This run uses the IHP SG13G2 PDK with a modified .lib file. The gates' delay, capacitance and power values were changed, so the results differ from those of the original IHP SG13G2. The other PDK files (.lef, .gds, wire RC) are unchanged.

## src/rtl/mul_div_unit_pkg.sv

```systemverilog
// mul_div_unit_pkg: shared definitions for the iterative multiply/divide unit.
//   MDU_WIDTH / MDU_CNT_W : default operand width and iteration counter width
//   OP_*                  : operation encodings carried on the op bus
//   state_t               : controller state encoding
//   op_is_div/op_is_signed: decode helpers for the op field
package mul_div_unit_pkg;

    localparam int MDU_WIDTH = 16;
    localparam int MDU_CNT_W = 5;

    localparam logic [1:0] OP_MULTU = 2'b00;
    localparam logic [1:0] OP_MULT  = 2'b01;
    localparam logic [1:0] OP_DIVU  = 2'b10;
    localparam logic [1:0] OP_DIV   = 2'b11;

    typedef enum logic [1:0] {
        ST_IDLE   = 2'b00,
        ST_RUN    = 2'b01,
        ST_FINISH = 2'b10
    } state_t;

    function automatic logic op_is_div(input logic [1:0] op);
        return (op == OP_DIVU) || (op == OP_DIV);
    endfunction

    function automatic logic op_is_signed(input logic [1:0] op);
        return (op == OP_MULT) || (op == OP_DIV);
    endfunction

endpackage

```

## src/rtl/mul_div_unit_if.sv

```systemverilog
// mul_div_unit_if: request/result bundle between the regfile-side issuer and the
// multiply/divide unit.
//   start, op, a_in, b_in      : request side (driven by master)
//   busy, done, div_by_zero,
//   hi, lo                     : status and results (driven by slave)
interface mul_div_unit_if
    import mul_div_unit_pkg::*;
#(
    parameter int WIDTH = MDU_WIDTH
);
    logic             start;
    logic [1:0]       op;
    logic [WIDTH-1:0] a_in;
    logic [WIDTH-1:0] b_in;
    logic             busy;
    logic             done;
    logic             div_by_zero;
    logic [WIDTH-1:0] hi;
    logic [WIDTH-1:0] lo;

    modport master (
        output start, op, a_in, b_in,
        input  busy, done, div_by_zero, hi, lo
    );

    modport slave (
        input  start, op, a_in, b_in,
        output busy, done, div_by_zero, hi, lo
    );
endinterface

```

## src/rtl/mul_div_unit_sign_mag.sv

```systemverilog
// sign_mag: conditional two's-complement negation.
//   x      in  W  value to condition
//   neg_en in  1  negate x when set (abs of a negative operand, or sign fix-up)
//   mag    out W  neg_en ? -x : x
// The most negative value maps to itself, which read as unsigned is its true
// magnitude, so a W-bit unsigned result is enough for operand conditioning.
module sign_mag #(
    parameter int W = 16
) (
    input  logic [W-1:0] x,
    input  logic         neg_en,
    output logic [W-1:0] mag
);
    assign mag = neg_en ? (~x + {{(W-1){1'b0}}, 1'b1}) : x;
endmodule

```

## src/rtl/mul_div_unit.sv

```systemverilog
// mul_div_unit: iterative WIDTH-bit multiply/divide, one shift-add or restoring
// step per cycle.
//   clk    in   clock, rising edge
//   rst_n  in   asynchronous active-low reset
//   bus    slave modport: start/op/a_in/b_in request; busy/done/div_by_zero/hi/lo
//
// state     | meaning
// ST_IDLE   | waiting for start; done pulses here for one cycle after a result
// ST_RUN    | WIDTH unsigned iterations on operand magnitudes
// ST_FINISH | sign fix-up, hi/lo/done registered on leaving
module mul_div_unit
    import mul_div_unit_pkg::*;
#(
    parameter int WIDTH = MDU_WIDTH,
    parameter int CNT_W = MDU_CNT_W
) (
    input  logic           clk,
    input  logic           rst_n,
    mul_div_unit_if.slave  bus
);
    state_t             state;
    logic [CNT_W-1:0]   cnt;
    logic               is_div_q;
    logic               sa_q, sb_q, dz_q;
    logic [WIDTH-1:0]   a_raw_q;
    logic [WIDTH-1:0]   mcand_q;      // multiplicand or divisor magnitude
    logic [2*WIDTH-1:0] acc;          // mul: {partial sum, multiplier}; div: low half shifts dividend in, quotient out
    logic [WIDTH-1:0]   rem;

    logic               busy_q, done_q, dz_out_q;
    logic [WIDTH-1:0]   hi_q, lo_q;

    logic               sa_in, sb_in;
    logic [WIDTH-1:0]   a_mag, b_mag;
    logic [2*WIDTH-1:0] prod_res;
    logic [WIDTH-1:0]   quo_res, rem_res;

    logic [WIDTH:0]     mul_upper;
    logic [WIDTH:0]     trial, diff;
    logic               fits;

    assign sa_in = op_is_signed(bus.op) & bus.a_in[WIDTH-1];
    assign sb_in = op_is_signed(bus.op) & bus.b_in[WIDTH-1];

    sign_mag #(.W(WIDTH))   u_a_mag (.x(bus.a_in),         .neg_en(sa_in),       .mag(a_mag));
    sign_mag #(.W(WIDTH))   u_b_mag (.x(bus.b_in),         .neg_en(sb_in),       .mag(b_mag));
    sign_mag #(.W(2*WIDTH)) u_prod  (.x(acc),              .neg_en(sa_q ^ sb_q), .mag(prod_res));
    sign_mag #(.W(WIDTH))   u_quo   (.x(acc[WIDTH-1:0]),   .neg_en(sa_q ^ sb_q), .mag(quo_res));
    sign_mag #(.W(WIDTH))   u_rem   (.x(rem),              .neg_en(sa_q),        .mag(rem_res));

    always_comb begin
        mul_upper = {1'b0, acc[2*WIDTH-1:WIDTH]} + (acc[0] ? {1'b0, mcand_q} : '0);
        trial     = {rem, acc[WIDTH-1]};
        diff      = trial - {1'b0, mcand_q};
        // trial < 2*divisor, so the wrapped difference has its top bit set exactly when it went negative
        fits      = ~diff[WIDTH];
    end

    always_ff @(posedge clk or negedge rst_n) begin
        if (!rst_n) begin
            state    <= ST_IDLE;
            cnt      <= '0;
            is_div_q <= 1'b0;
            sa_q     <= 1'b0;
            sb_q     <= 1'b0;
            dz_q     <= 1'b0;
            a_raw_q  <= '0;
            mcand_q  <= '0;
            acc      <= '0;
            rem      <= '0;
            busy_q   <= 1'b0;
            done_q   <= 1'b0;
            dz_out_q <= 1'b0;
            hi_q     <= '0;
            lo_q     <= '0;
        end else begin
            done_q <= 1'b0;
            case (state)
                ST_IDLE: begin
                    if (bus.start) begin
                        is_div_q <= op_is_div(bus.op);
                        sa_q     <= sa_in;
                        sb_q     <= sb_in;
                        a_raw_q  <= bus.a_in;
                        mcand_q  <= op_is_div(bus.op) ? b_mag : a_mag;
                        acc      <= {{WIDTH{1'b0}}, (op_is_div(bus.op) ? a_mag : b_mag)};
                        rem      <= '0;
                        cnt      <= '0;
                        dz_out_q <= 1'b0;
                        busy_q   <= 1'b1;
                        dz_q     <= op_is_div(bus.op) && (bus.b_in == '0);
                        if (op_is_div(bus.op) && (bus.b_in == '0))
                            state <= ST_FINISH;
                        else
                            state <= ST_RUN;
                    end
                end
                ST_RUN: begin
                    if (is_div_q) begin
                        rem            <= fits ? diff[WIDTH-1:0] : trial[WIDTH-1:0];
                        acc[WIDTH-1:0] <= {acc[WIDTH-2:0], fits};
                    end else begin
                        acc <= {mul_upper, acc[WIDTH-1:1]};
                    end
                    cnt <= cnt + 1'b1;
                    if (cnt == CNT_W'(WIDTH - 1))
                        state <= ST_FINISH;
                end
                ST_FINISH: begin
                    if (dz_q) begin
                        hi_q <= a_raw_q;
                        lo_q <= '1;
                    end else if (is_div_q) begin
                        hi_q <= rem_res;
                        lo_q <= quo_res;
                    end else begin
                        hi_q <= prod_res[2*WIDTH-1:WIDTH];
                        lo_q <= prod_res[WIDTH-1:0];
                    end
                    dz_out_q <= dz_q;
                    done_q   <= 1'b1;
                    busy_q   <= 1'b0;
                    state    <= ST_IDLE;
                end
                default: state <= ST_IDLE;
            endcase
        end
    end

    assign bus.busy        = busy_q;
    assign bus.done        = done_q;
    assign bus.div_by_zero = dz_out_q;
    assign bus.hi          = hi_q;
    assign bus.lo          = lo_q;
endmodule

```

## src/flat_wrapper.sv

```systemverilog
// flat-port wrapper written by rule: the top's interface ports become plain ports
module mul_div_unit_flat import mul_div_unit_pkg::*;
#(
    parameter int WIDTH = MDU_WIDTH,
    parameter int CNT_W = MDU_CNT_W
)
  (clk, rst_n, bus_start, bus_op, bus_a_in, bus_b_in, bus_busy, bus_done, bus_div_by_zero, bus_hi, bus_lo);
  mul_div_unit_if #(.WIDTH(WIDTH)) bus_i ();
  input  logic clk;
  input  logic rst_n;
  input wire logic [$bits(bus_i.start)-1:0] bus_start;
  input wire logic [$bits(bus_i.op)-1:0] bus_op;
  input wire logic [$bits(bus_i.a_in)-1:0] bus_a_in;
  input wire logic [$bits(bus_i.b_in)-1:0] bus_b_in;
  output wire logic [$bits(bus_i.busy)-1:0] bus_busy;
  output wire logic [$bits(bus_i.done)-1:0] bus_done;
  output wire logic [$bits(bus_i.div_by_zero)-1:0] bus_div_by_zero;
  output wire logic [$bits(bus_i.hi)-1:0] bus_hi;
  output wire logic [$bits(bus_i.lo)-1:0] bus_lo;
  assign bus_i.start = bus_start;
  assign bus_i.op = bus_op;
  assign bus_i.a_in = bus_a_in;
  assign bus_i.b_in = bus_b_in;
  assign bus_busy = bus_i.busy;
  assign bus_done = bus_i.done;
  assign bus_div_by_zero = bus_i.div_by_zero;
  assign bus_hi = bus_i.hi;
  assign bus_lo = bus_i.lo;
  mul_div_unit #(.WIDTH(WIDTH), .CNT_W(CNT_W)) u_core (.clk(clk), .rst_n(rst_n), .bus(bus_i));
endmodule
```

## config.mk

```make
export PLATFORM = ihp-sg13g2
export DESIGN_NAME = mul_div_unit_flat
export DESIGN_NICKNAME = d
export VERILOG_FILES = /design/src/rtl/mul_div_unit_pkg.sv /design/src/rtl/mul_div_unit_if.sv /design/src/rtl/mul_div_unit_sign_mag.sv /design/src/rtl/mul_div_unit.sv /design/src/flat_wrapper.sv
export SDC_FILE = /design/constraint.sdc
export NUM_CORES = 1
export LEC_CHECK = 0
export BUFFER_PORTS_ARGS = -buffer_cell sg13g2_buf_4
export CORE_MARGIN = 25
export CORE_UTILIZATION = 49
export CTS_BUF_LIST = sg13g2_buf_8
export DETAILED_ROUTE_END_ITERATION = 8
export HOLD_SLACK_MARGIN = 0.06
export LIB_FILES = /design/modified/sg13g2_stdcell_typ_1p20V_25C.lib
export PLACE_DENSITY = 0.77
export REMOVE_ABC_BUFFERS = 1
export SKIP_CTS_REPAIR_TIMING = 1
export SLEW_MARGIN = 20
export SYNTH_ARGS = -nofsm -noshare
export SYNTH_HDL_FRONTEND = slang
export SYNTH_SLANG_ARGS = --single-unit
```

## constraint.sdc

```tcl
create_clock -name clk -period 3.4 [get_ports clk]
set_input_delay 0.68 -clock clk [delete_from_list [all_inputs] [get_ports clk]]
set_output_delay 0.68 -clock clk [all_outputs]
set_load 0.02 [all_outputs]
```

## ihp-sg13g2_excerpts/config.mk

```make
# Excerpt of ihp-sg13g2/config.mk
# A value set with ?= is a default, which the design's own settings replace.
export DONT_USE_CELLS += \
sg13g2_lgcp_1 \
sg13g2_sighold \
sg13g2_slgcp_1 \
sg13g2_dfrbp_2
export CORE_MARGIN ?= 17.5
export PLACE_DENSITY ?= 0.65
export MIN_ROUTING_LAYER    ?= Metal2
export MAX_ROUTING_LAYER    ?= Metal5
```

## ihp-sg13g2_excerpts/tech.lef

```lef
# Excerpt of ihp-sg13g2/lef/sg13g2_tech.lef
LAYER Metal1
  TYPE ROUTING ;
  DIRECTION HORIZONTAL ;
  PITCH 0.42 ;
  WIDTH 0.16 ;
END Metal1
LAYER Metal2
  TYPE ROUTING ;
  DIRECTION VERTICAL ;
  PITCH 0.48 ;
  WIDTH 0.20 ;
END Metal2
LAYER Metal3
  TYPE ROUTING ;
  DIRECTION HORIZONTAL ;
  PITCH 0.42 ;
  WIDTH 0.20 ;
END Metal3
LAYER Metal4
  TYPE ROUTING ;
  DIRECTION VERTICAL ;
  PITCH 0.48 ;
  WIDTH 0.20 ;
END Metal4
LAYER Metal5
  TYPE ROUTING ;
  DIRECTION HORIZONTAL ;
  PITCH 0.42 ;
  WIDTH 0.20 ;
END Metal5
# Excerpt of ihp-sg13g2/lef/sg13g2_stdcell.lef
SITE CoreSite
  CLASS CORE ;
  SIZE 0.48 BY 3.78 ;
END CoreSite
```

## ihp-sg13g2_excerpts/setRC.tcl

```tcl
# Excerpt of ihp-sg13g2/setRC.tcl
# kohm/um and pF/um, for estimates until the routed wires are extracted.
set_layer_rc -layer Metal2 -resistance 2.53519E-03 -capacitance 1.69121E-04
set_layer_rc -layer Metal3 -resistance 1.54329E-03 -capacitance 1.82832E-04
set_layer_rc -layer Metal4 -resistance 6.31424E-04 -capacitance 1.66454E-04
set_layer_rc -layer Metal5 -resistance 6.84051E-04 -capacitance 8.57431E-05
set_wire_rc -signal -resistance 2.07259E-03 -capacitance 1.73072E-04
set_wire_rc -clock -resistance 2.48603E-03 -capacitance 1.44812E-04
```

## ihp-sg13g2_excerpts/modified/cells.lib

```liberty
/* modified .lib: these are not the original PDK's values */
/* Excerpt of the modified library that the flow read. It holds, for a selection of cell families,
   the type with the most instances after synthesis of run 1. Some cells of the worst setup path
   after synthesis of run 1 are included. Some of that path's arcs have their delay table, with only
   the index points near the path's slews and loads. Further tables are examples, with their first
   few index points only. Other cells, attributes and tables are omitted. */
/* /design/modified/sg13g2_stdcell_typ_1p20V_25C.lib (modified) */
library (sg13g2_stdcell_typ_1p20V_25C) {
  delay_model : table_lookup;
  capacitive_load_unit (1,pf);
  leakage_power_unit : "1pW";
  time_unit : "1ns";
  voltage_unit : "1V";
  input_threshold_pct_fall : 50;
  input_threshold_pct_rise : 50;
  nom_voltage : 1.2;
  output_threshold_pct_fall : 50;
  output_threshold_pct_rise : 50;
  slew_lower_threshold_pct_fall : 20;
  slew_lower_threshold_pct_rise : 20;
  slew_upper_threshold_pct_fall : 80;
  slew_upper_threshold_pct_rise : 80;
  power_lut_template (POWER_7x7ds1) {
    variable_1 : input_transition_time;
    variable_2 : total_output_net_capacitance;
  }
  lu_table_template (TIMING_DELAY_7x7ds1) {
    variable_1 : input_net_transition;
    variable_2 : total_output_net_capacitance;
  }
  power_lut_template (passive_POWER_7x1ds1) {
    variable_1 : input_transition_time;
  }
  cell (sg13g2_a21oi_1) {
    area : 9.072;
    cell_leakage_power : 72.1205;
    pin (Y) {
      direction : "output";
      function : "!((A1*A2)+B1)";
      timing () {
        related_pin : "A2";
        timing_sense : negative_unate;
        timing_type : combinational;
        cell_rise (TIMING_DELAY_7x7ds1) {
          index_1 ("0.0186, 0.0966, 0.174");
          index_2 ("0.001, 0.0234, 0.039");
          values ( \
            "0.0890117, 0.302051, 0.448413", \
            "0.134662, 0.355812, 0.502402", \
            "0.16222, 0.400911, 0.548913" \
          );
        }
      }
    }
    pin (A1) {
      direction : "input";
      capacitance : 0.00358656;
    }
    pin (A2) {
      direction : "input";
      capacitance : 0.00362889;
    }
    pin (B1) {
      direction : "input";
      capacitance : 0.00342517;
    }
  }
  cell (sg13g2_and2_1) {
    area : 9.072;
    cell_leakage_power : 94.9509;
    pin (X) {
      direction : "output";
      function : "(A*B)";
    }
    pin (A) {
      direction : "input";
      capacitance : 0.00340703;
    }
    pin (B) {
      direction : "input";
      capacitance : 0.0033984;
    }
  }
  cell (sg13g2_and4_1) {
    area : 14.5152;
    pin (X) {
      direction : "output";
      function : "(A*B*C*D)";
      timing () {
        related_pin : "D";
        timing_sense : positive_unate;
        timing_type : combinational;
        cell_rise (TIMING_DELAY_7x7ds1) {
          index_1 ("0.174, 0.3294, 0.6408");
          index_2 ("0.001, 0.0234");
          values ( \
            "0.190028, 0.275146", \
            "0.221904, 0.30976", \
            "0.269516, 0.362265" \
          );
        }
      }
    }
    pin (A) {
      direction : "input";
      capacitance : 0.00317549;
    }
    pin (B) {
      direction : "input";
      capacitance : 0.00334436;
    }
    pin (C) {
      direction : "input";
      capacitance : 0.00333819;
    }
    pin (D) {
      direction : "input";
      capacitance : 0.00334886;
    }
  }
  cell (sg13g2_buf_1) {
    area : 7.2576;
    cell_leakage_power : 73.9124;
    pin (X) {
      direction : "output";
      function : "A";
    }
    pin (A) {
      direction : "input";
      capacitance : 0.00242183;
    }
  }
  cell (sg13g2_buf_2) {
    area : 9.072;
    pin (X) {
      direction : "output";
      function : "A";
      timing () {
        related_pin : "A";
        timing_sense : positive_unate;
        timing_type : combinational;
        cell_fall (TIMING_DELAY_7x7ds1) {
          index_1 ("0.0186, 0.0966");
          index_2 ("0.001, 0.0468");
          values ( \
            "0.0988973, 0.19856", \
            "0.157672, 0.259441" \
          );
        }
      }
    }
    pin (A) {
      direction : "input";
      capacitance : 0.00280261;
    }
  }
  cell (sg13g2_dfrbpq_1) {
    area : 48.9888;
    cell_leakage_power : 423.728;
    pin (Q) {
      direction : "output";
      function : "IQ";
      timing () {
        related_pin : "CLK";
        timing_sense : non_unate;
        timing_type : rising_edge;
        cell_rise (TIMING_DELAY_7x7ds1) {
          index_1 ("0.0186, 0.0966");
          index_2 ("0.001, 0.0234");
          values ( \
            "0.175069, 0.248143", \
            "0.217149, 0.290866" \
          );
        }
      }
    }
    pin (CLK) {
      direction : "input";
      capacitance : 0.00299125;
      internal_power () {
        rise_power (passive_POWER_7x1ds1) {
          index_1 ("0.0186, 0.0966, 0.174");
          values ( \
            "0.012041, 0.0116199, 0.0116487" \
          );
        }
      }
    }
    pin (D) {
      direction : "input";
      capacitance : 0.00153319;
    }
    pin (RESET_B) {
      direction : "input";
      capacitance : 0.00549359;
    }
    ff (IQ,IQN) {
      clear : "RESET_B'";
      clocked_on : "CLK";
      next_state : "D";
    }
  }
  cell (sg13g2_inv_1) {
    area : 5.4432;
    cell_leakage_power : 45.3623;
    pin (Y) {
      direction : "output";
      function : "!(A)";
      timing () {
        related_pin : "A";
        timing_sense : negative_unate;
        timing_type : combinational;
        cell_rise (TIMING_DELAY_7x7ds1) {
          index_1 ("0.0186, 0.0966");
          index_2 ("0.001, 0.0234");
          values ( \
            "0.03496, 0.144325", \
            "0.0677168, 0.216544" \
          );
        }
      }
    }
    pin (A) {
      direction : "input";
      capacitance : 0.0030395;
    }
  }
  cell (sg13g2_mux2_1) {
    area : 18.144;
    cell_leakage_power : 120.706;
    pin (X) {
      direction : "output";
      function : "(!S*A0)+(S*A1)";
      timing () {
        related_pin : "A1";
        timing_sense : positive_unate;
        timing_type : combinational;
        cell_fall (TIMING_DELAY_7x7ds1) {
          index_1 ("0.0186, 0.0966, 0.174");
          index_2 ("0.001, 0.0234");
          values ( \
            "0.110573, 0.195816", \
            "0.14669, 0.233058", \
            "0.174077, 0.262868" \
          );
        }
      }
    }
    pin (A0) {
      direction : "input";
      capacitance : 0.00272494;
    }
    pin (A1) {
      direction : "input";
      capacitance : 0.00282692;
    }
    pin (S) {
      direction : "input";
      capacitance : 0.0049493;
    }
  }
  cell (sg13g2_nand2_1) {
    area : 7.2576;
    cell_leakage_power : 65.8089;
    pin (Y) {
      direction : "output";
      function : "!(A*B)";
      timing () {
        related_pin : "B";
        timing_sense : negative_unate;
        timing_type : combinational;
        cell_fall (TIMING_DELAY_7x7ds1) {
          index_1 ("0.0966, 0.174");
          index_2 ("0.001, 0.0234");
          values ( \
            "0.0931233, 0.257494", \
            "0.115395, 0.30632" \
          );
        }
      }
    }
    pin (A) {
      direction : "input";
      capacitance : 0.00277049;
    }
    pin (B) {
      direction : "input";
      capacitance : 0.002859;
    }
  }
  cell (sg13g2_nor2_1) {
    area : 7.2576;
    cell_leakage_power : 83.7527;
    pin (Y) {
      direction : "output";
      function : "!(A+B)";
    }
    pin (A) {
      direction : "input";
      capacitance : 0.0035576;
    }
    pin (B) {
      direction : "input";
      capacitance : 0.0034153;
    }
  }
  cell (sg13g2_nor4_1) {
    area : 10.8864;
    pin (Y) {
      direction : "output";
      function : "!(A+B+C+D)";
      timing () {
        related_pin : "C";
        timing_sense : negative_unate;
        timing_type : combinational;
        cell_rise (TIMING_DELAY_7x7ds1) {
          index_1 ("0.0186, 0.0966, 0.174");
          index_2 ("0.001, 0.0234, 0.039");
          values ( \
            "0.165973, 0.619732, 0.931362", \
            "0.206662, 0.663658, 0.976368", \
            "0.23553, 0.705276, 1.01823" \
          );
        }
      }
    }
    pin (A) {
      direction : "input";
      capacitance : 0.0034945;
    }
    pin (B) {
      direction : "input";
      capacitance : 0.00351351;
    }
    pin (C) {
      direction : "input";
      capacitance : 0.00347763;
    }
    pin (D) {
      direction : "input";
      capacitance : 0.00331413;
    }
  }
  cell (sg13g2_o21ai_1) {
    area : 9.072;
    cell_leakage_power : 74.7176;
    pin (Y) {
      direction : "output";
      function : "!((A1+A2)*B1)";
      timing () {
        related_pin : "A2";
        timing_sense : negative_unate;
        timing_type : combinational;
        cell_rise (TIMING_DELAY_7x7ds1) {
          index_1 ("0.0186, 0.0966, 0.174, 0.3294");
          index_2 ("0.001, 0.0234");
          values ( \
            "0.0789531, 0.292091", \
            "0.118661, 0.340189", \
            "0.146532, 0.387173", \
            "0.18674, 0.474514" \
          );
        }
      }
      internal_power () {
        related_pin : "B1";
        rise_power (POWER_7x7ds1) {
          index_1 ("0.0186, 0.0966");
          index_2 ("0.001, 0.0234");
          values ( \
            "0.00182971, 0.00238457", \
            "0.00166401, 0.00212956" \
          );
        }
      }
    }
    pin (A1) {
      direction : "input";
      capacitance : 0.00364127;
    }
    pin (A2) {
      direction : "input";
      capacitance : 0.00360785;
    }
    pin (B1) {
      direction : "input";
      capacitance : 0.0034664;
    }
  }
  cell (sg13g2_or3_1) {
    area : 12.7008;
    cell_leakage_power : 101.196;
    pin (X) {
      direction : "output";
      function : "(A+B+C)";
      timing () {
        related_pin : "A";
        timing_sense : positive_unate;
        timing_type : combinational;
        cell_rise (TIMING_DELAY_7x7ds1) {
          index_1 ("0.0186, 0.0966, 0.174");
          index_2 ("0.001, 0.0234, 0.039");
          values ( \
            "0.0671387, 0.137485, 0.182943", \
            "0.10966, 0.180416, 0.225833", \
            "0.138569, 0.210461, 0.255838" \
          );
        }
      }
    }
    pin (A) {
      direction : "input";
      capacitance : 0.00350221;
    }
    pin (B) {
      direction : "input";
      capacitance : 0.0034123;
    }
    pin (C) {
      direction : "input";
      capacitance : 0.00324416;
    }
  }
  cell (sg13g2_xnor2_1) {
    area : 14.5152;
    cell_leakage_power : 146.075;
    pin (Y) {
      direction : "output";
      function : "!(A^B)";
      timing () {
        related_pin : "A";
        timing_sense : non_unate;
        timing_type : combinational;
        cell_rise (TIMING_DELAY_7x7ds1) {
          index_1 ("0.0186, 0.0966");
          index_2 ("0.001, 0.0234, 0.039");
          values ( \
            "0.0500444, 0.171502, 0.254239", \
            "0.0753828, 0.201096, 0.284169" \
          );
        }
      }
      internal_power () {
        related_pin : "B";
        rise_power (POWER_7x7ds1) {
          index_1 ("0.0186, 0.0966, 0.174");
          index_2 ("0.001, 0.0234, 0.039");
          values ( \
            "0.00739783, 0.00736709, 0.00719925", \
            "0.00708425, 0.00723086, 0.00719523", \
            "0.00708944, 0.00724383, 0.00719269" \
          );
        }
      }
    }
    pin (A) {
      direction : "input";
      capacitance : 0.00539692;
    }
    pin (B) {
      direction : "input";
      capacitance : 0.00488478;
    }
  }
}
```

The following results are with the modified .lib, not the original.
== Word level (Yosys, flattened, before mapping) ==
Cells that the tools add are included.

* Add/sub/neg operators: 8
* Eq/ne operators: 10
* Mux-type cells: 31
* Bitwise logic cells: 9
* Reduce and logical (&&, ||, !) cells: 13

{| class="wikitable"
|+ Operator list
! kind !! number
|-
| $mux W16 || 16
|-
| $add A16 B1 Y16 const B || 4
|-
| $mux W32 || 2
|-
| $not A16 Y16 || 4
|-
| $pmux W32 S2 || 1
|-
| $add A32 B1 Y32 const B || 1
|-
| $not A32 Y32 || 1
|-
| $pmux W16 S2 || 1
|-
| $add A16 B17 Y17 || 1
|-
| $sub A17 B16 Y17 || 1
|-
| $logic_not A16 Y1 || 1
|-
| $pmux W5 S2 || 1
|-
| $reduce_and A2 Y1 || 4
|-
| $eq A2 B2 Y1 const B || 3
|-
| $mux W2 || 3
|-
| $reduce_and A3 Y1 || 2
|-
| $add A5 B1 Y5 const B || 1
|-
| $eq A5 B4 Y1 const B || 1
|-
| $mux W5 || 1
|-
| $eq A2 B1 Y1 const B || 2
|-
| $ne A2 B1 Y1 const B || 2
|-
| $ne A2 B2 Y1 const B || 2
|-
| $pmux W1 S2 || 2
|-
| $pmux W2 S2 || 1
|-
| 8 further kinds || 13
|}

* Register bits: 126
* Input bits: 37
* Output and inout bits: 35
* Logic and storage cells: 87

== Logic depth before layout (Yosys ltp) ==
Gate-level depths: netlist of run 1.

* Word-level depth: 7
* Mapped depth: 14
* Gate-level depth less buffers: 11

== Modules after synthesis ==
Synthesis of run 1 repeated with hierarchy kept, for this count alone.

* Cells, all modules: 1421
* Area, all modules: 19372.6 um^2

{| class="wikitable"
|+ By module, submodules not included
! module !! times used !! cells an instance !! area an instance (um^2) !! seq. area each (um^2)
|-
| mul_div_unit || 1 || 1131 || 16210.1 || 6172.6
|-
| sign_mag at u_core.u_a_mag ... || 4 || 48 || 511.7 || 0.0
|-
| sign_mag at u_core.u_prod || 1 || 98 || 1115.9 || 0.0
|}

== Least setup slack after synthesis of run 1 ==
Ideal clock, no wire load.

* Path type: in2reg
* From: input port bus_a_in[0]
* To: register u_core.acc[15]
* Library setup time: 134 ps
* Arrival time: 3151 ps
* Data required time: 3266 ps
* Slack: 115 ps
* Cell stages on the path: 12
* Path buffers: 1
* Cells stage by stage: buf_2 > nor4_1 > and4_1 > nand3_1 > nor4_1 > nor2b_1 > nand2b_1 > o21ai_1 > nand2_1 > mux2_1 > a21oi_1 > mux2_1

* Longest elaborated chain between the ends: 6

{| class="wikitable"
|+ Ends and longest elaborated chain
! what !! line !! RTL
|-
| from (decl) || flat_wrapper.sv:13 || <nowiki>input wire logic [$bits(bus_i.a_in)-1:0] bus_a_in;</nowiki>
|-
| $not A16 Y16 || mul_div_unit_sign_mag.sv:14 || <nowiki>assign mag = neg_en ? (~x + {{(W-1){1'b0}}, 1'b1}) : x;</nowiki>
|-
| $add A16 B1 Y16 || mul_div_unit_sign_mag.sv:14 ||
|-
| $mux W16 || mul_div_unit_sign_mag.sv:14 ||
|-
| $mux W16 || mul_div_unit.sv:86 || <nowiki>acc <= {{WIDTH{1'b0}}, (op_is_div(bus.op) ? a_mag : b_mag)};</nowiki>
|-
| $mux W32 || mul_div_unit.sv:80 || <nowiki>if (bus.start) begin</nowiki>
|-
| $pmux W32 S2 || mul_div_unit.sv:78 || <nowiki>case (state)</nowiki>
|-
| to (signal assigned) || mul_div_unit.sv:86 ||
|-
| to (signal, indexed assignment) || mul_div_unit.sv:101 || <nowiki>acc[WIDTH-1:0] <= {acc[WIDTH-2:0], fits};</nowiki>
|-
| to (signal assigned) || mul_div_unit.sv:103 || <nowiki>acc <= {mul_upper, acc[WIDTH-1:1]};</nowiki>
|-
| to (decl) || mul_div_unit.sv:27 || <nowiki>logic [2*WIDTH-1:0] acc;</nowiki>
|}

Every way passes these cells. The select of a mux whose other input is x is not followed.
A chain may end at the register's enable or synchronous reset.

== Final worst setup path of run 1 ==
* From: register u_core.acc[1]
* To: register u_core.hi_q[14] (netlist: u_core.bus.hi[14])

* Longest elaborated chain between the ends: 5

{| class="wikitable"
|+ Ends and longest elaborated chain
! what !! line !! RTL
|-
| $not A32 Y32 || mul_div_unit_sign_mag.sv:14 ||
|-
| $add A32 B1 Y32 || mul_div_unit_sign_mag.sv:14 ||
|-
| $mux W32 || mul_div_unit_sign_mag.sv:14 ||
|-
| $mux W16 || mul_div_unit.sv:113 || <nowiki>end else if (is_div_q) begin</nowiki>
|-
| $mux W16 || mul_div_unit.sv:110 || <nowiki>if (dz_q) begin</nowiki>
|-
| to (signal assigned) || mul_div_unit.sv:111 || <nowiki>hi_q <= a_raw_q;</nowiki>
|-
| to (signal assigned) || mul_div_unit.sv:114 || <nowiki>hi_q <= rem_res;</nowiki>
|-
| to (signal assigned) || mul_div_unit.sv:117 || <nowiki>hi_q <= prod_res[2*WIDTH-1:WIDTH];</nowiki>
|-
| to (decl) || mul_div_unit.sv:31 || <nowiki>logic [WIDTH-1:0] hi_q, lo_q;</nowiki>
|}

Every way passes these cells.

== The excerpt's cells in the synthesized netlist of run 1 ==
{| class="wikitable"
|+ Cells by type
! cell type !! number !! total area (um^2)
|-
| o21ai_1 || 138 || 1251.9
|-
| nand2_1 || 138 || 1001.5
|-
| dfrbpq_1 || 126 || 6172.6
|-
| buf_1 || 94 || 682.2
|-
| xnor2_1 || 93 || 1349.9
|-
| nor2_1 || 84 || 609.6
|-
| inv_1 || 81 || 440.9
|-
| a21oi_1 || 71 || 644.1
|-
| mux2_1 || 52 || 943.5
|-
| and2_1 || 22 || 199.6
|-
| buf_2 || 11 || 99.8
|-
| or3_1 || 10 || 127.0
|-
| nor4_1 || 7 || 76.2
|-
| and4_1 || 5 || 72.6
|-
| other types (21) || 275 || 3242.6
|-
| all cells || 1207 || 16914.1
|}

== Worst setup path after synthesis of run 1, arc by arc ==
Ideal clock, no wire load.

* Path type: in2reg
* Input arrival: 0.6800 ns

{| class="wikitable"
|+ Arcs
! cell type !! timing arc !! transitions !! slew at the input (ns) !! fanout !! load capacitance (pF) !! cell delay (ns) !! output arrival (ns)
|-
| buf_2 || A to X || fall to fall || 0.0000 || 7 || 0.0214 || 0.1291 || 0.8091
|-
| nor4_1 || C to Y || fall to rise || 0.0727 || 3 || 0.0104 || 0.3854 || 1.1945
|-
| and4_1 || D to X || rise to rise || 0.3993 || 3 || 0.0102 || 0.2690 || 1.4635
|-
| nand3_1 || C to Y || rise to fall || 0.0712 || 4 || 0.0127 || 0.2292 || 1.6926
|-
| nor4_1 || D to Y || fall to rise || 0.2063 || 2 || 0.0062 || 0.3169 || 2.0096
|-
| nor2b_1 || B_N to Y || rise to rise || 0.3163 || 2 || 0.0065 || 0.3191 || 2.3287
|-
| nand2b_1 || B to Y || rise to fall || 0.1289 || 2 || 0.0067 || 0.1501 || 2.4788
|-
| o21ai_1 || A2 to Y || fall to rise || 0.0998 || 1 || 0.0030 || 0.1394 || 2.6182
|-
| nand2_1 || B to Y || rise to fall || 0.1049 || 2 || 0.0055 || 0.1289 || 2.7470
|-
| mux2_1 || A1 to X || fall to fall || 0.0814 || 1 || 0.0036 || 0.1496 || 2.8966
|-
| a21oi_1 || A2 to Y || fall to rise || 0.0435 || 1 || 0.0028 || 0.1206 || 3.0172
|-
| mux2_1 || A0 to X || rise to rise || 0.1067 || 1 || 0.0015 || 0.1339 || 3.1511
|}

* Arrival time: 3.1511 ns
* Data required time: 3.2659 ns
* Slack: 0.1148 ns

The following results are with the modified .lib, not the original.
==> summary.txt, run 1 <==
Outcome
  – Status: finished, violations left
  – Violated checks: max-fanout violations

Setup path
  – Flop2flop setup slack: about 0.0044 ns
  – Peak fanout along the critical path: 3
  – WP data arrival: ~3.8 ns
  – Worst EP required: around 3.8 ns
  – CP startpoint: u_core.acc[1]$_DFFE_PN0P_
  – Setup Crit Path Kind: register to register
  – Crit path capture type: register
  – Reg2Reg Depth: 13
  – Worst reg2reg startpoint: u_core.acc[1]$_DFFE_PN0P_
  – Type of origin of the critical path: register
  – Worst R2R End: u_core.bus.hi[14]$_DFFE_PN0P_

Timing
  – Post-layout min period: approximately 3.4 ns
  – Fmax: about 290 MHz
  – Total negative setup slack: 0 ns
  – Slew margin rel.: around 72%
  – RSZ-0062 raised after global routing: yes
  – WHS: approximately 0.36 ns
  – Worst slew pin tran: around 0.70 ns
  – Max Slew Vio Count: 0
  – Final setup vio count: 0
  – Max-fanout violation count: 1
  – Hold Violations, Final: 0
  – Tcrit/Tclk final: 99.87%
  – Post-Route Skew: approximately 0.012 ns

Hold path
  – Hold EP: u_core.bus.hi[2]$_DFFE_PN0P_
  – Hold WC Path Type: register to register
  – Hold path start: u_core.bus.hi[2]$_DFFE_PN0P_
  – WHS Path Cells: 2

Clocking
  – Clock Latency Late Sink: around 0.56 ns
  – H-tree depth: 5
  – Clk pin slew, worst setup/hold paths: 0.04 ns
  – CTS tree: built
  – Worst-case clock buffer depth: 3
  – Clock buffer count from CTS: between 40 and 50
  – # clock sinks: between 100 and 150
  – Clk root buf: buf_8

Global route
  – Number of global-route vias before repair: ~8700
  – Global-route wire length before repair: a little under 60000 um
  – Gr usage total: 8.994%
  – Pin count of the biggest net entering global routing: 17
  – Grt ovf: 0
  – Antenna violations before repair: 0

Power and ir drop
  – Pint: 6.213 mW
  – Sequential share of power: between 30% and 40%
  – Clock power frac: between 10% and 20%
  – P_sw: 3.436 mW
  – Peak supply drop: between 0.008 and 0.009 V
  – Design Power: 9.649 mW
  – Combinational power share: roughly 45%
  – Power Dens Cells: around 490 mW/mm2
  – Net Sw Frac: 35.61%
  – Pleak: slightly above 600 nW

Die
  – # Taps: 0
  – Core area: ~0.034 mm2
  – Die footprint: approximately 0.056 mm2
  – I/O Pins: 72
  – FP Rows: 48
  – Starting density of the core: between 50% and 60%
  – Chip height: approximately 240 um
  – Die X: between 200 and 250 um

Detailed routing
  – Per-cell routed wire length: 27.17 um
  – Post-route DRC violation count: 0
  – Vias per cell: about 6.4
  – Vias: 8944
  – First-iteration detailed-routing DRC count: ~630
  – DRT Pass-1 Iters: 5
  – Final ANT Viol Nets: 0
  – Final wirelength: approximately 38000 um

Placement
  – Post-DP HPWL: approximately 30000 um
  – RePlAce Congestion: 0.5012
  – Buffers on Ports: 71

Finish
  – Area of the multi-input gates: between 0.009 and 0.01 mm2
  – NumNets Final: roughly 1400
  – Share of post-route cells with drive strength above 1: 13.08%
  – Fill cells: between 1500 and 2000
  – Synth-to-layout area growth: 15.93%
  – Sequential cell area: 0.006185 mm2
  – Ant diodes: 0

Yosys
  – Syn Std Cell Area: around 0.017 mm2
  – Yosys reg bits: around 130
  – Synth unique cells: 35
  – Syn Inst Count: about 1200
  – Ys Warns: 1
  – Syn_area_per_cell: approximately 14 um2
  – Seq/Total Area, Yosys: 36.49%

Job
  – Max Cap Viol: 0
## state kept, by name (all words and copies together) (netlist names), 2 cells and up
register        count
u_core.rem         16
u_core.mcand_q     16
u_core.a_raw_q     16
u_core.acc         32
u_core.cnt          5
u_core.bus.lo      16
u_core.state        2
u_core.bus.hi      16
## kinds of logic after synthesis
group                     Yosys count  share of synthesized area [%]
AOI/OAI and AO/OA                 282                          16.51
xor gates and xnor gates          127                          10.90
buffers and inverters             196                          8.485
DFF                               126                          36.49
muxes                              52                          5.578
and+or+nand+nor                   424                          22.03
## cell usage after synthesis
cell type / n / area share (%)
and3_1: 10 / 0.75
buf_16: 1 / 0.27
xnor2_1: 93 / 8.0
nand3_1: 25 / 1.3
a22oi_1: 40 / 2.6
nand2_1: 138 / 5.9
nor2_1: 84 / 3.6
mux2_1: 52 / 5.6
buf_4: 5 / 0.43
nor2b_1: 29 / 1.6
dfrbpq_1: 126 / 36
nor3_2: 5 / 0.48
a21oi_1: 71 / 3.8
buf_1: 94 / 4.0
and2_1: 22 / 1.2
inv_1: 81 / 2.6
nor3_1: 25 / 1.3
nor4_2: 3 / 0.39
or3_1: 10 / 0.75
and4_2: 1 / 0.097
buf_8: 4 / 0.56
a21o_1: 9 / 0.68
or2_1: 9 / 0.48
and4_1: 5 / 0.43
a221oi_1: 22 / 1.9
nor4_1: 7 / 0.45
o21ai_1: 138 / 7.4
nand4_1: 4 / 0.26
buf_2: 11 / 0.59
nor2_2: 6 / 0.39
xor2_1: 34 / 2.9
nand2b_1: 26 / 1.4
or4_1: 9 / 0.77
a21oi_2: 2 / 0.17
nand3b_1: 6 / 0.45
## cell type report
class | instances | area share (%)
Clock buffer | 49 | 5.894
Clock inverter | 2 | 0.05551
Timing Repair Buffer | 248 | 12.44
Multi-Input combinational cell | 885 | 47.80
Inverter | 81 | 2.267
Sequential cell | 126 | 31.54
## power groups by stage
stage / Combinational, mW / Clock, mW / Sequential (mW)
finish: 4.34 / 1.66 / 3.65
floorplan: 2.76 / 0 / 3.72
global route: 4.74 / 1.74 / 3.71
detailed placement: 4.15 / 0 / 3.67
global placement: 4.06 / 0 / 3.66
CTS: 4.18 / 1.66 / 3.64
## routing by layer
| layer | track usage [%] | wire length [um] | vias up |
|---|---|---|---|
| Metal1 | - | - | 4514 |
| Metal5 | 0 | 25 | - |
| Metal4 | 0.2209 | 2020 | 2 |
| Metal3 | 14.82 | 17270 | 316 |
| Metal2 | 21.64 | 18480 | 4112 |
## cell usage in the layout, fill, tap and decap left out, types with 29 or more instances in the layout
| master | Yosys | routed |
|---|---|---|
| a21oi_1 | 71 | 68 |
| a22oi_1 | 40 | 40 |
| buf_1 | 94 | 152 |
| buf_4 | 5 | 75 |
| buf_8 | 4 | 53 |
| dfrbpq_1 | 126 | 119 |
| inv_1 | 81 | 81 |
| mux2_1 | 52 | 52 |
| nand2_1 | 138 | 137 |
| nor2_1 | 84 | 82 |
| nor2b_1 | 29 | 29 |
| o21ai_1 | 138 | 138 |
| xnor2_1 | 93 | 93 |
| xor2_1 | 34 | 34 |
## critical path, cell delays in order (launching register included)
cell,delay [ns]
dfrbpq_2,0.21
nor4_2,0.30
and4_2,0.27
nand4_1,0.33
nor4_2,0.31
buf_2,0.29
nand3_1,0.21
buf_2,0.24
or4_1,0.19
or2_1,0.15
nor3_2,0.19
nor2_2,0.11
xnor2_1,0.12
a221oi_1,0.28
## worst max path at each step
stage,depth (start not counted),to,slack (ns)
2_1_floorplan,5,u_core.bus.hi[10]$_DFFE_PN0P_,-0.36
3_3_place_gp,12,u_core.acc[15]$_DFFE_PN0P_,-0.09
3_5_place_dp,12,u_core.state[1]$_DFFE_PN0P_,-0.17
4_1_cts,13,u_core.acc[30]$_DFFE_PN0P_,-0.03
5_1_grt,13,u_core.bus.hi[14]$_DFFE_PN0P_,-0.18
6_report,13,u_core.bus.hi[14]$_DFFE_PN0P_,0.004
## stage by stage
| stage | instance area [um2] | std cells | setup WS (ns) | util (%) |
|---|---|---|---|---|
| after CTS | 19380 | 1378 | -0.03085 | 57.66 |
| after global placement | 18220 | 1327 | -0.08569 | 54.19 |
| after floorplan | 15920 | 1092 | -0.3646 | - |
| after detailed placement | 18220 | 1327 | -0.1658 | 54.19 |
| after global routing | 19610 | 1391 | -0.1822 | 58.33 |
| final | 19610 | 1391 | 0.004402 | 58.33 |
No activity file was read; power rests on OpenSTA's default activity.
==> run 2: changes to the inputs <==
--- a/config.mk
+++ b/config.mk
@@ -12,7 +12,7 @@
 export DETAILED_ROUTE_END_ITERATION = 8
 export HOLD_SLACK_MARGIN = 0.06
 export LIB_FILES = /design/modified/sg13g2_stdcell_typ_1p20V_25C.lib
-export PLACE_DENSITY = 0.77
+export PLACE_DENSITY_LB_ADDON = 0.05
 export REMOVE_ABC_BUFFERS = 1
 export SKIP_CTS_REPAIR_TIMING = 1
 export SLEW_MARGIN = 20
The following results are with the modified .lib, not the original.
==> run 2 against run 1 <==
  * The run still ends with max-fanout violations unresolved
  * Cell area is 0.73% higher
  * Non-clock buffer count grew 27
  * Combinational power is 2% higher
  * Via count shrank 2.8%
  * Core utilization increased by 0.43 points
  * Fmax is 5.3% higher
  * Clock power hardly changed
  * Worst setup slack improved by 0.17 ns
  * Total power grew 0.53%
  * Register-to-register slack better by 0.17 ns
==> summary.txt, run 2 (synthesis results as in run 1) <==
Outcome
  – Status: finished, violations left
  – Violated checks: max-fanout violations

Setup path
  – Buf+Inv Stages, Crit Path: 2
  – Flop2flop setup slack: between 0.15 and 0.2 ns
  – CP max-delay cell: a221oi_1
  – Crit path capture type: register
  – WP data arrival: about 3.6 ns
  – Worst path top cell family by delay: compound AO/OA/AOI/OAI gates
  – CP dominant cell by count: a221oi_1
  – Setup Crit Path Kind: register to register
  – CP peak stage delay: 0.40 ns
  – Peak fanout along the critical path: 7
  – Worst-path cell chain: nor3_1 -> a221oi_1 -> buf_2 -> a21o_1 -> a221oi_1 -> and4_1 -> nor2_1 -> a21o_1 -> a221oi_1 -> buf_2 -> mux2_1 -> and4_1 -> or3_1
  – Type of origin of the critical path: register
  – Worst EP required: 3.81 ns

Detailed routing
  – Vias per cell: 6.128
  – Final wirelength: around 39000 um
  – Vias: about 8700
  – Post-route DRC violation count: 0
  – Final ANT Viol Nets: 0
  – Per-cell routed wire length: ~28 um
  – DRT Pass-1 Iters: 4
  – First-iteration detailed-routing DRC count: approximately 530

Finish
  – Area of the multi-input gates: approximately 0.0094 mm2
  – Fill cells: between 1500 and 2000
  – Ant diodes: 0
  – Share of post-route cells with drive strength above 1: between 10% and 20%
  – Synth-to-layout area growth: 16.78%
  – Final core occ: 58.76%
  – Reg with most FFs: u_core.acc
  – Finished Cell Area: 0.01975 mm2
  – Sequential cell area: roughly 0.006 mm2
  – NumNets Final: between 1000 and 1500
  – Largest register FFs: 32
  – Most common cell after layout, fill and taps aside: buf_1
  – Fin cells: 1418
  – Most frequent cells in the layout: 180 x buf_1, 138 x o21ai_1, 138 x nand2_1

Power and ir drop
  – Pint: 6.237 mW
  – Combinational power share: 45.5%
  – Pleak: 588.4 nW
  – Clock power frac: roughly 17%
  – Peak supply drop: approximately 0.0093 V
  – Sequential share of power: about 37%
  – P_sw: between 3 and 4 mW
  – Net Sw Frac: 35.70%
  – Power Dens Cells: 491.1 mW/mm2

Global route
  – Grt ovf: 0
  – Global-route wire length before repair: 60670 um
  – Number of global-route vias before repair: about 9000
  – Gr usage total: 9.489%
  – Antenna violations before repair: 0
  – Pin count of the biggest net entering global routing: 17

Placement
  – RePlAce Congestion: between 0.5 and 0.6
  – Buffers on Ports: between 70 and 80
  – Post-DP HPWL: 31220 um
  – # placed instances: 1360
  – Post-Place Cell Area: 0.01845 mm2

Timing
  – Post-Route Skew: 0.01053 ns
  – Max-fanout violation count: 1
  – Slew margin rel.: between 70% and 80%
  – Fmax: 310.1 MHz
  – Total negative setup slack: 0 ns
  – Final setup vio count: 0
  – Worst slew pin tran: ~0.67 ns
  – WHS: approximately 0.36 ns
  – Post-layout min period: between 3 and 4 ns
  – RSZ-0062 raised after global routing: yes
  – Tcrit/Tclk final: 94.85%
  – Max Slew Vio Count: 0
  – Hold Violations, Final: 0

Clocking
  – CTS tree: built
  – Clock Latency Late Sink: between 0.5 and 0.6 ns
  – Clk root buf: buf_8
  – Clock buffer count from CTS: between 40 and 50
  – Clk pin slew, worst setup/hold paths: 0.05 ns
  – # clock sinks: ~130
  – Worst-case clock buffer depth: 3
  – H-tree depth: 5

Die
  – Die X: ~240 um
  – # Taps: 0
  – Die footprint: between 0.05 and 0.06 mm2
  – Starting density of the core: 50.32%
  – Core area: between 0.03 and 0.04 mm2
  – I/O Pins: slightly above 70
  – FP Rows: 48
  – Chip height: between 200 and 250 um

Job
  – Max Cap Viol: 0

Hold path
  – Hold WC Path Type: register to register
==> run 2: per-layer routing <==
metal | vias to the layer above | GRT usage [%] | routed length (um)
Metal1 | 4581 | - | -
Metal2 | 3977 | 22.81 | 20020
Metal3 | 132 | 15.68 | 18240
Metal4 | 0 | 0.1893 | 973
Metal5 | - | 0 | 0
==> run 2: layout make-up <==
class                      count  share of cell area, %
multi-input combinational    885                  47.50
sequential                   126                  31.25
timing repair buffer         275                  13.11
clock buffer                  49                  5.851
inverter                      81                  2.241
clock inverter                 2                0.05511
==> run 2: worst paths after layout <==
kind | from | endpoint | cells past startpoint
worst max register to register | u_core.acc[20]$_DFFE_PN0P_ | u_core.acc[28]$_DFFE_PN0P_ | 13
worst max-delay path | u_core.acc[20]$_DFFE_PN0P_ | u_core.acc[28]$_DFFE_PN0P_ | 13
max in group asynchronous | rst_n | u_core.a_raw_q[5]$_DFFE_PN0P_ | 3
min in group asynchronous | rst_n | u_core.rem[15]$_DFFE_PN0P_ | 1
worst min-delay path | u_core.bus.hi[2]$_DFFE_PN0P_ | u_core.bus.hi[2]$_DFFE_PN0P_ | 2
worst min register to register | u_core.bus.hi[2]$_DFFE_PN0P_ | u_core.bus.hi[2]$_DFFE_PN0P_ | 2
==> run 2: through the flow <==
| stage | total power [mW] | setup WS (ns) |
|---|---|---|
| final | 9.701 | 0.1750 |
| after global routing | 10.34 | -0.03979 |
| after CTS | 9.627 | 0.03986 |
| after detailed placement | 7.956 | 0.002327 |
| after global placement | 7.918 | -0.01535 |
| after floorplan | 6.487 | -0.3646 |
==> run 2: worst register-to-register path, stage delays in order (launching register included) <==
cell,delay (ns)
dfrbpq_1,0.29
nor3_1,0.26
a221oi_1,0.13
buf_2,0.21
a21o_1,0.19
a221oi_1,0.40
and4_1,0.26
nor2_1,0.10
a21o_1,0.24
a221oi_1,0.27
buf_2,0.25
mux2_1,0.23
and4_1,0.11
or3_1,0.15
==> run 2: power by group through the flow <==
stage                     Sequential, mW  Clock (mW)  Combinational (mW)
after floorplan                     3.72           0                2.76
after global placement              3.64           0                4.27
after detailed placement            3.64           0                4.31
after CTS                           3.62        1.67                4.34
after global routing                3.69        1.74                4.90
final                               3.62        1.66                4.42
==> run 3: changes to the inputs <==
--- a/config.mk
+++ b/config.mk
@@ -7,10 +7,11 @@
 export LEC_CHECK = 0
 export BUFFER_PORTS_ARGS = -buffer_cell sg13g2_buf_4
 export CORE_MARGIN = 25
-export CORE_UTILIZATION = 49
+export CORE_UTILIZATION = 35
 export CTS_BUF_LIST = sg13g2_buf_8
 export DETAILED_ROUTE_END_ITERATION = 8
-export HOLD_SLACK_MARGIN = 0.06
+export GPL_TIMING_DRIVEN = 0
+export HOLD_SLACK_MARGIN = 0.12
 export LIB_FILES = /design/modified/sg13g2_stdcell_typ_1p20V_25C.lib
 export PLACE_DENSITY_LB_ADDON = 0.05
 export REMOVE_ABC_BUFFERS = 1
The following results are with the modified .lib, not the original.
==> run 3 against run 2 <==
  * Wire length rose by 15%
  * Worst hold slack improved by 0.0035 ns
  * Worst setup slack got worse by 0.40 ns
  * Highest routed layer is now Metal5
  * The flow finishes with violations (max-fanout violations, negative setup slack)
  * Cell area rose by 1.6%
==> summary.txt, run 3 (synthesis results as in run 1) <==
Global route
  – Global-route wire length before repair: between 60000 and 70000 um
  – Grt ovf: 0
  – Pin count of the biggest net entering global routing: 17
  – Gr usage total: under 10%
  – Antenna violations before repair: 0
  – Number of global-route vias before repair: between 8000 and 9000

Power and ir drop
  – Peak supply drop: between 0.01 and 0.015 V
  – Pleak: about 1100 nW
  – Power Dens Cells: 502.7 mW/mm2
  – Design Power: ~10 mW

Die
  – # Taps: 0
  – I/O Pins: approximately 70
  – Die X: around 270 um
  – FP Rows: 57
  – Core area: between 0.04 and 0.05 mm2
  – Die footprint: approximately 0.073 mm2
  – Chip height: 269.8 um
  – Starting density of the core: about 36%

Timing
  – Fmax: about 280 MHz
  – Total negative setup slack: -0.5458 ns
  – Max-fanout violation count: 1
  – RSZ-0062 raised after global routing: yes
  – Final setup vio count: 5
  – Tcrit/Tclk final: 106.8%
  – WHS: 0.3684 ns
  – Worst slew pin tran: 0.5524 ns
  – Post-layout min period: roughly 3.6 ns
  – PnR worst setup slack: -0.2300 ns
  – Slew margin rel.: roughly 78%
  – Hold Violations, Final: 0
  – Post-Route Skew: 0.01334 ns
  – Max Slew Vio Count: 0

Clocking
  – CTS tree: built
  – Clock buffer count from CTS: 49
  – Clk pin slew, worst setup/hold paths: roughly 0.05 ns
  – Clk root buf: buf_8
  – Worst-case clock buffer depth: 3
  – # clock sinks: between 100 and 150
  – Clock Latency Late Sink: 0.56 ns
  – H-tree depth: 5

Placement
  – RePlAce Congestion: slightly below 0.5
  – Dpl ws: -1.942 ns
  – Post-DP HPWL: approximately 35000 um
  – Buffers on Ports: 71

Detailed routing
  – Vias per cell: about 6.3
  – Vias: a little under 9000
  – DR WL Metal4: approximately 970 um
  – Metal2 wire length: 23130 um
  – WL Metal3: 20900 um
  – Per-cell routed wire length: 32.42 um
  – First-iteration detailed-routing DRC count: 386
  – Top sig layer: Metal5
  – Final wirelength: 45000 um
  – Post-route DRC violation count: 0
  – Final ANT Viol Nets: 0
  – DRT Pass-1 Iters: 4

Hold path
  – Hold path start: u_core.a_raw_q[0]$_DFFE_PN0P_
  – Hold EP: u_core.a_raw_q[0]$_DFFE_PN0P_
  – Hold WC Path Type: register to register
  – WHS Path Cells: 1

Setup path
  – Worst EP required: ~3.8 ns
  – Setup Crit Path Kind: register to register
  – Crit path capture type: register
  – Flop2flop setup slack: -0.23 ns
  – Worst R2R End: u_core.acc[28]$_DFFE_PN0P_
  – Peak fanout along the critical path: 5
  – WP data arrival: roughly 4.1 ns
  – Type of origin of the critical path: register
  – Worst reg2reg startpoint: u_core.acc[0]$_DFFE_PN0P_
  – Reg2Reg Depth: 18

Finish
  – Ant diodes: 0
  – Synth-to-layout area growth: 18.62%
  – Reg with most FFs: u_core.acc
  – NumNets Final: roughly 1400
  – Most frequent cells in the layout: 138 x o21ai_1, 134 x nand2_1, 130 x buf_1
  – Largest register FFs: 32
  – Most common cell after layout, fill and taps aside: o21ai_1
  – Share of post-route cells with drive strength above 1: ~17%

Outcome
  – Violated checks: max-fanout violations, negative setup slack
  – Status: finished, violations left

Job
  – Max Cap Viol: 0
[run 3: critical path, cell delays in order, from the launching register on]
cell and delay [ns]:
dfrbpq_2 0.23, buf_8 0.15, buf_16 0.14, buf_16 0.13, inv_16 0.05, buf_16 0.11, a221oi_1 0.17, buf_2 0.24
and3_1 0.09, a221oi_1 0.33, and4_1 0.28, nor2_2 0.13, a21o_1 0.26, a221oi_1 0.28, buf_2 0.25, buf_1 0.17
mux2_1 0.23, and4_1 0.11, or3_1 0.15
[run 3: worst max path at each step]
stage          cells past startpoint                        start                       endpoint  slack (ns)
6_report                          18    u_core.acc[0]$_DFFE_PN0P_     u_core.acc[28]$_DFFE_PN0P_       -0.23
5_1_grt                           18    u_core.acc[0]$_DFFE_PN0P_     u_core.acc[28]$_DFFE_PN0P_       -0.45
4_1_cts                           11  u_core.state[0]$_DFFE_PN0P_  u_core.bus.hi[14]$_DFFE_PN0P_       -1.93
3_5_place_dp                      11  u_core.state[0]$_DFFE_PN0P_  u_core.bus.hi[14]$_DFFE_PN0P_       -1.94
3_3_place_gp                       5  u_core.state[0]$_DFFE_PN0P_  u_core.bus.hi[14]$_DFFE_PN0P_       -3.84
2_1_floorplan                      5  u_core.state[0]$_DFFE_PN0P_  u_core.bus.hi[10]$_DFFE_PN0P_       -0.36
[run 3: per-stage QoR]
| stage | cells | instance area, um2 | utilization (%) |
|---|---|---|---|
| 6_report | 1388 | 20070 | 42.45 |
| 4_1_cts | 1333 | 18980 | 40.16 |
| 2_1_floorplan | 1092 | 15920 | - |
| 3_5_place_dp | 1282 | 17820 | 37.69 |
| 3_3_place_gp | 1163 | 16950 | 35.87 |
| 5_1_grt | 1388 | 20070 | 42.45 |
[run 3: area by class of cell]
| type | instances | area, um2 |
|---|---|---|
| Clock inverter | 2 | 10.89 |
| Timing Repair Buffer | 245 | 2731 |
| Sequential cell | 126 | 6182 |
| Clock buffer | 49 | 1156 |
| Fill cell | 2999 | 27200 |
| Multi-Input combinational cell | 885 | 9513 |
| Inverter | 81 | 473.6 |
[run 3: report_power, final]
group	switching [mW]	internal, mW
Sequential	0.463	3.17
Clock	0.585	1.11
Combinational	2.59	2.17
Total	3.64	6.45
[run 3: routing by layer]
layer   track usage (%)  vias to the layer above
Metal3            13.68                      143
Metal4          0.07095                        2
Metal5                0                        -
Metal1                -                     4516
Metal2            19.26                     4079
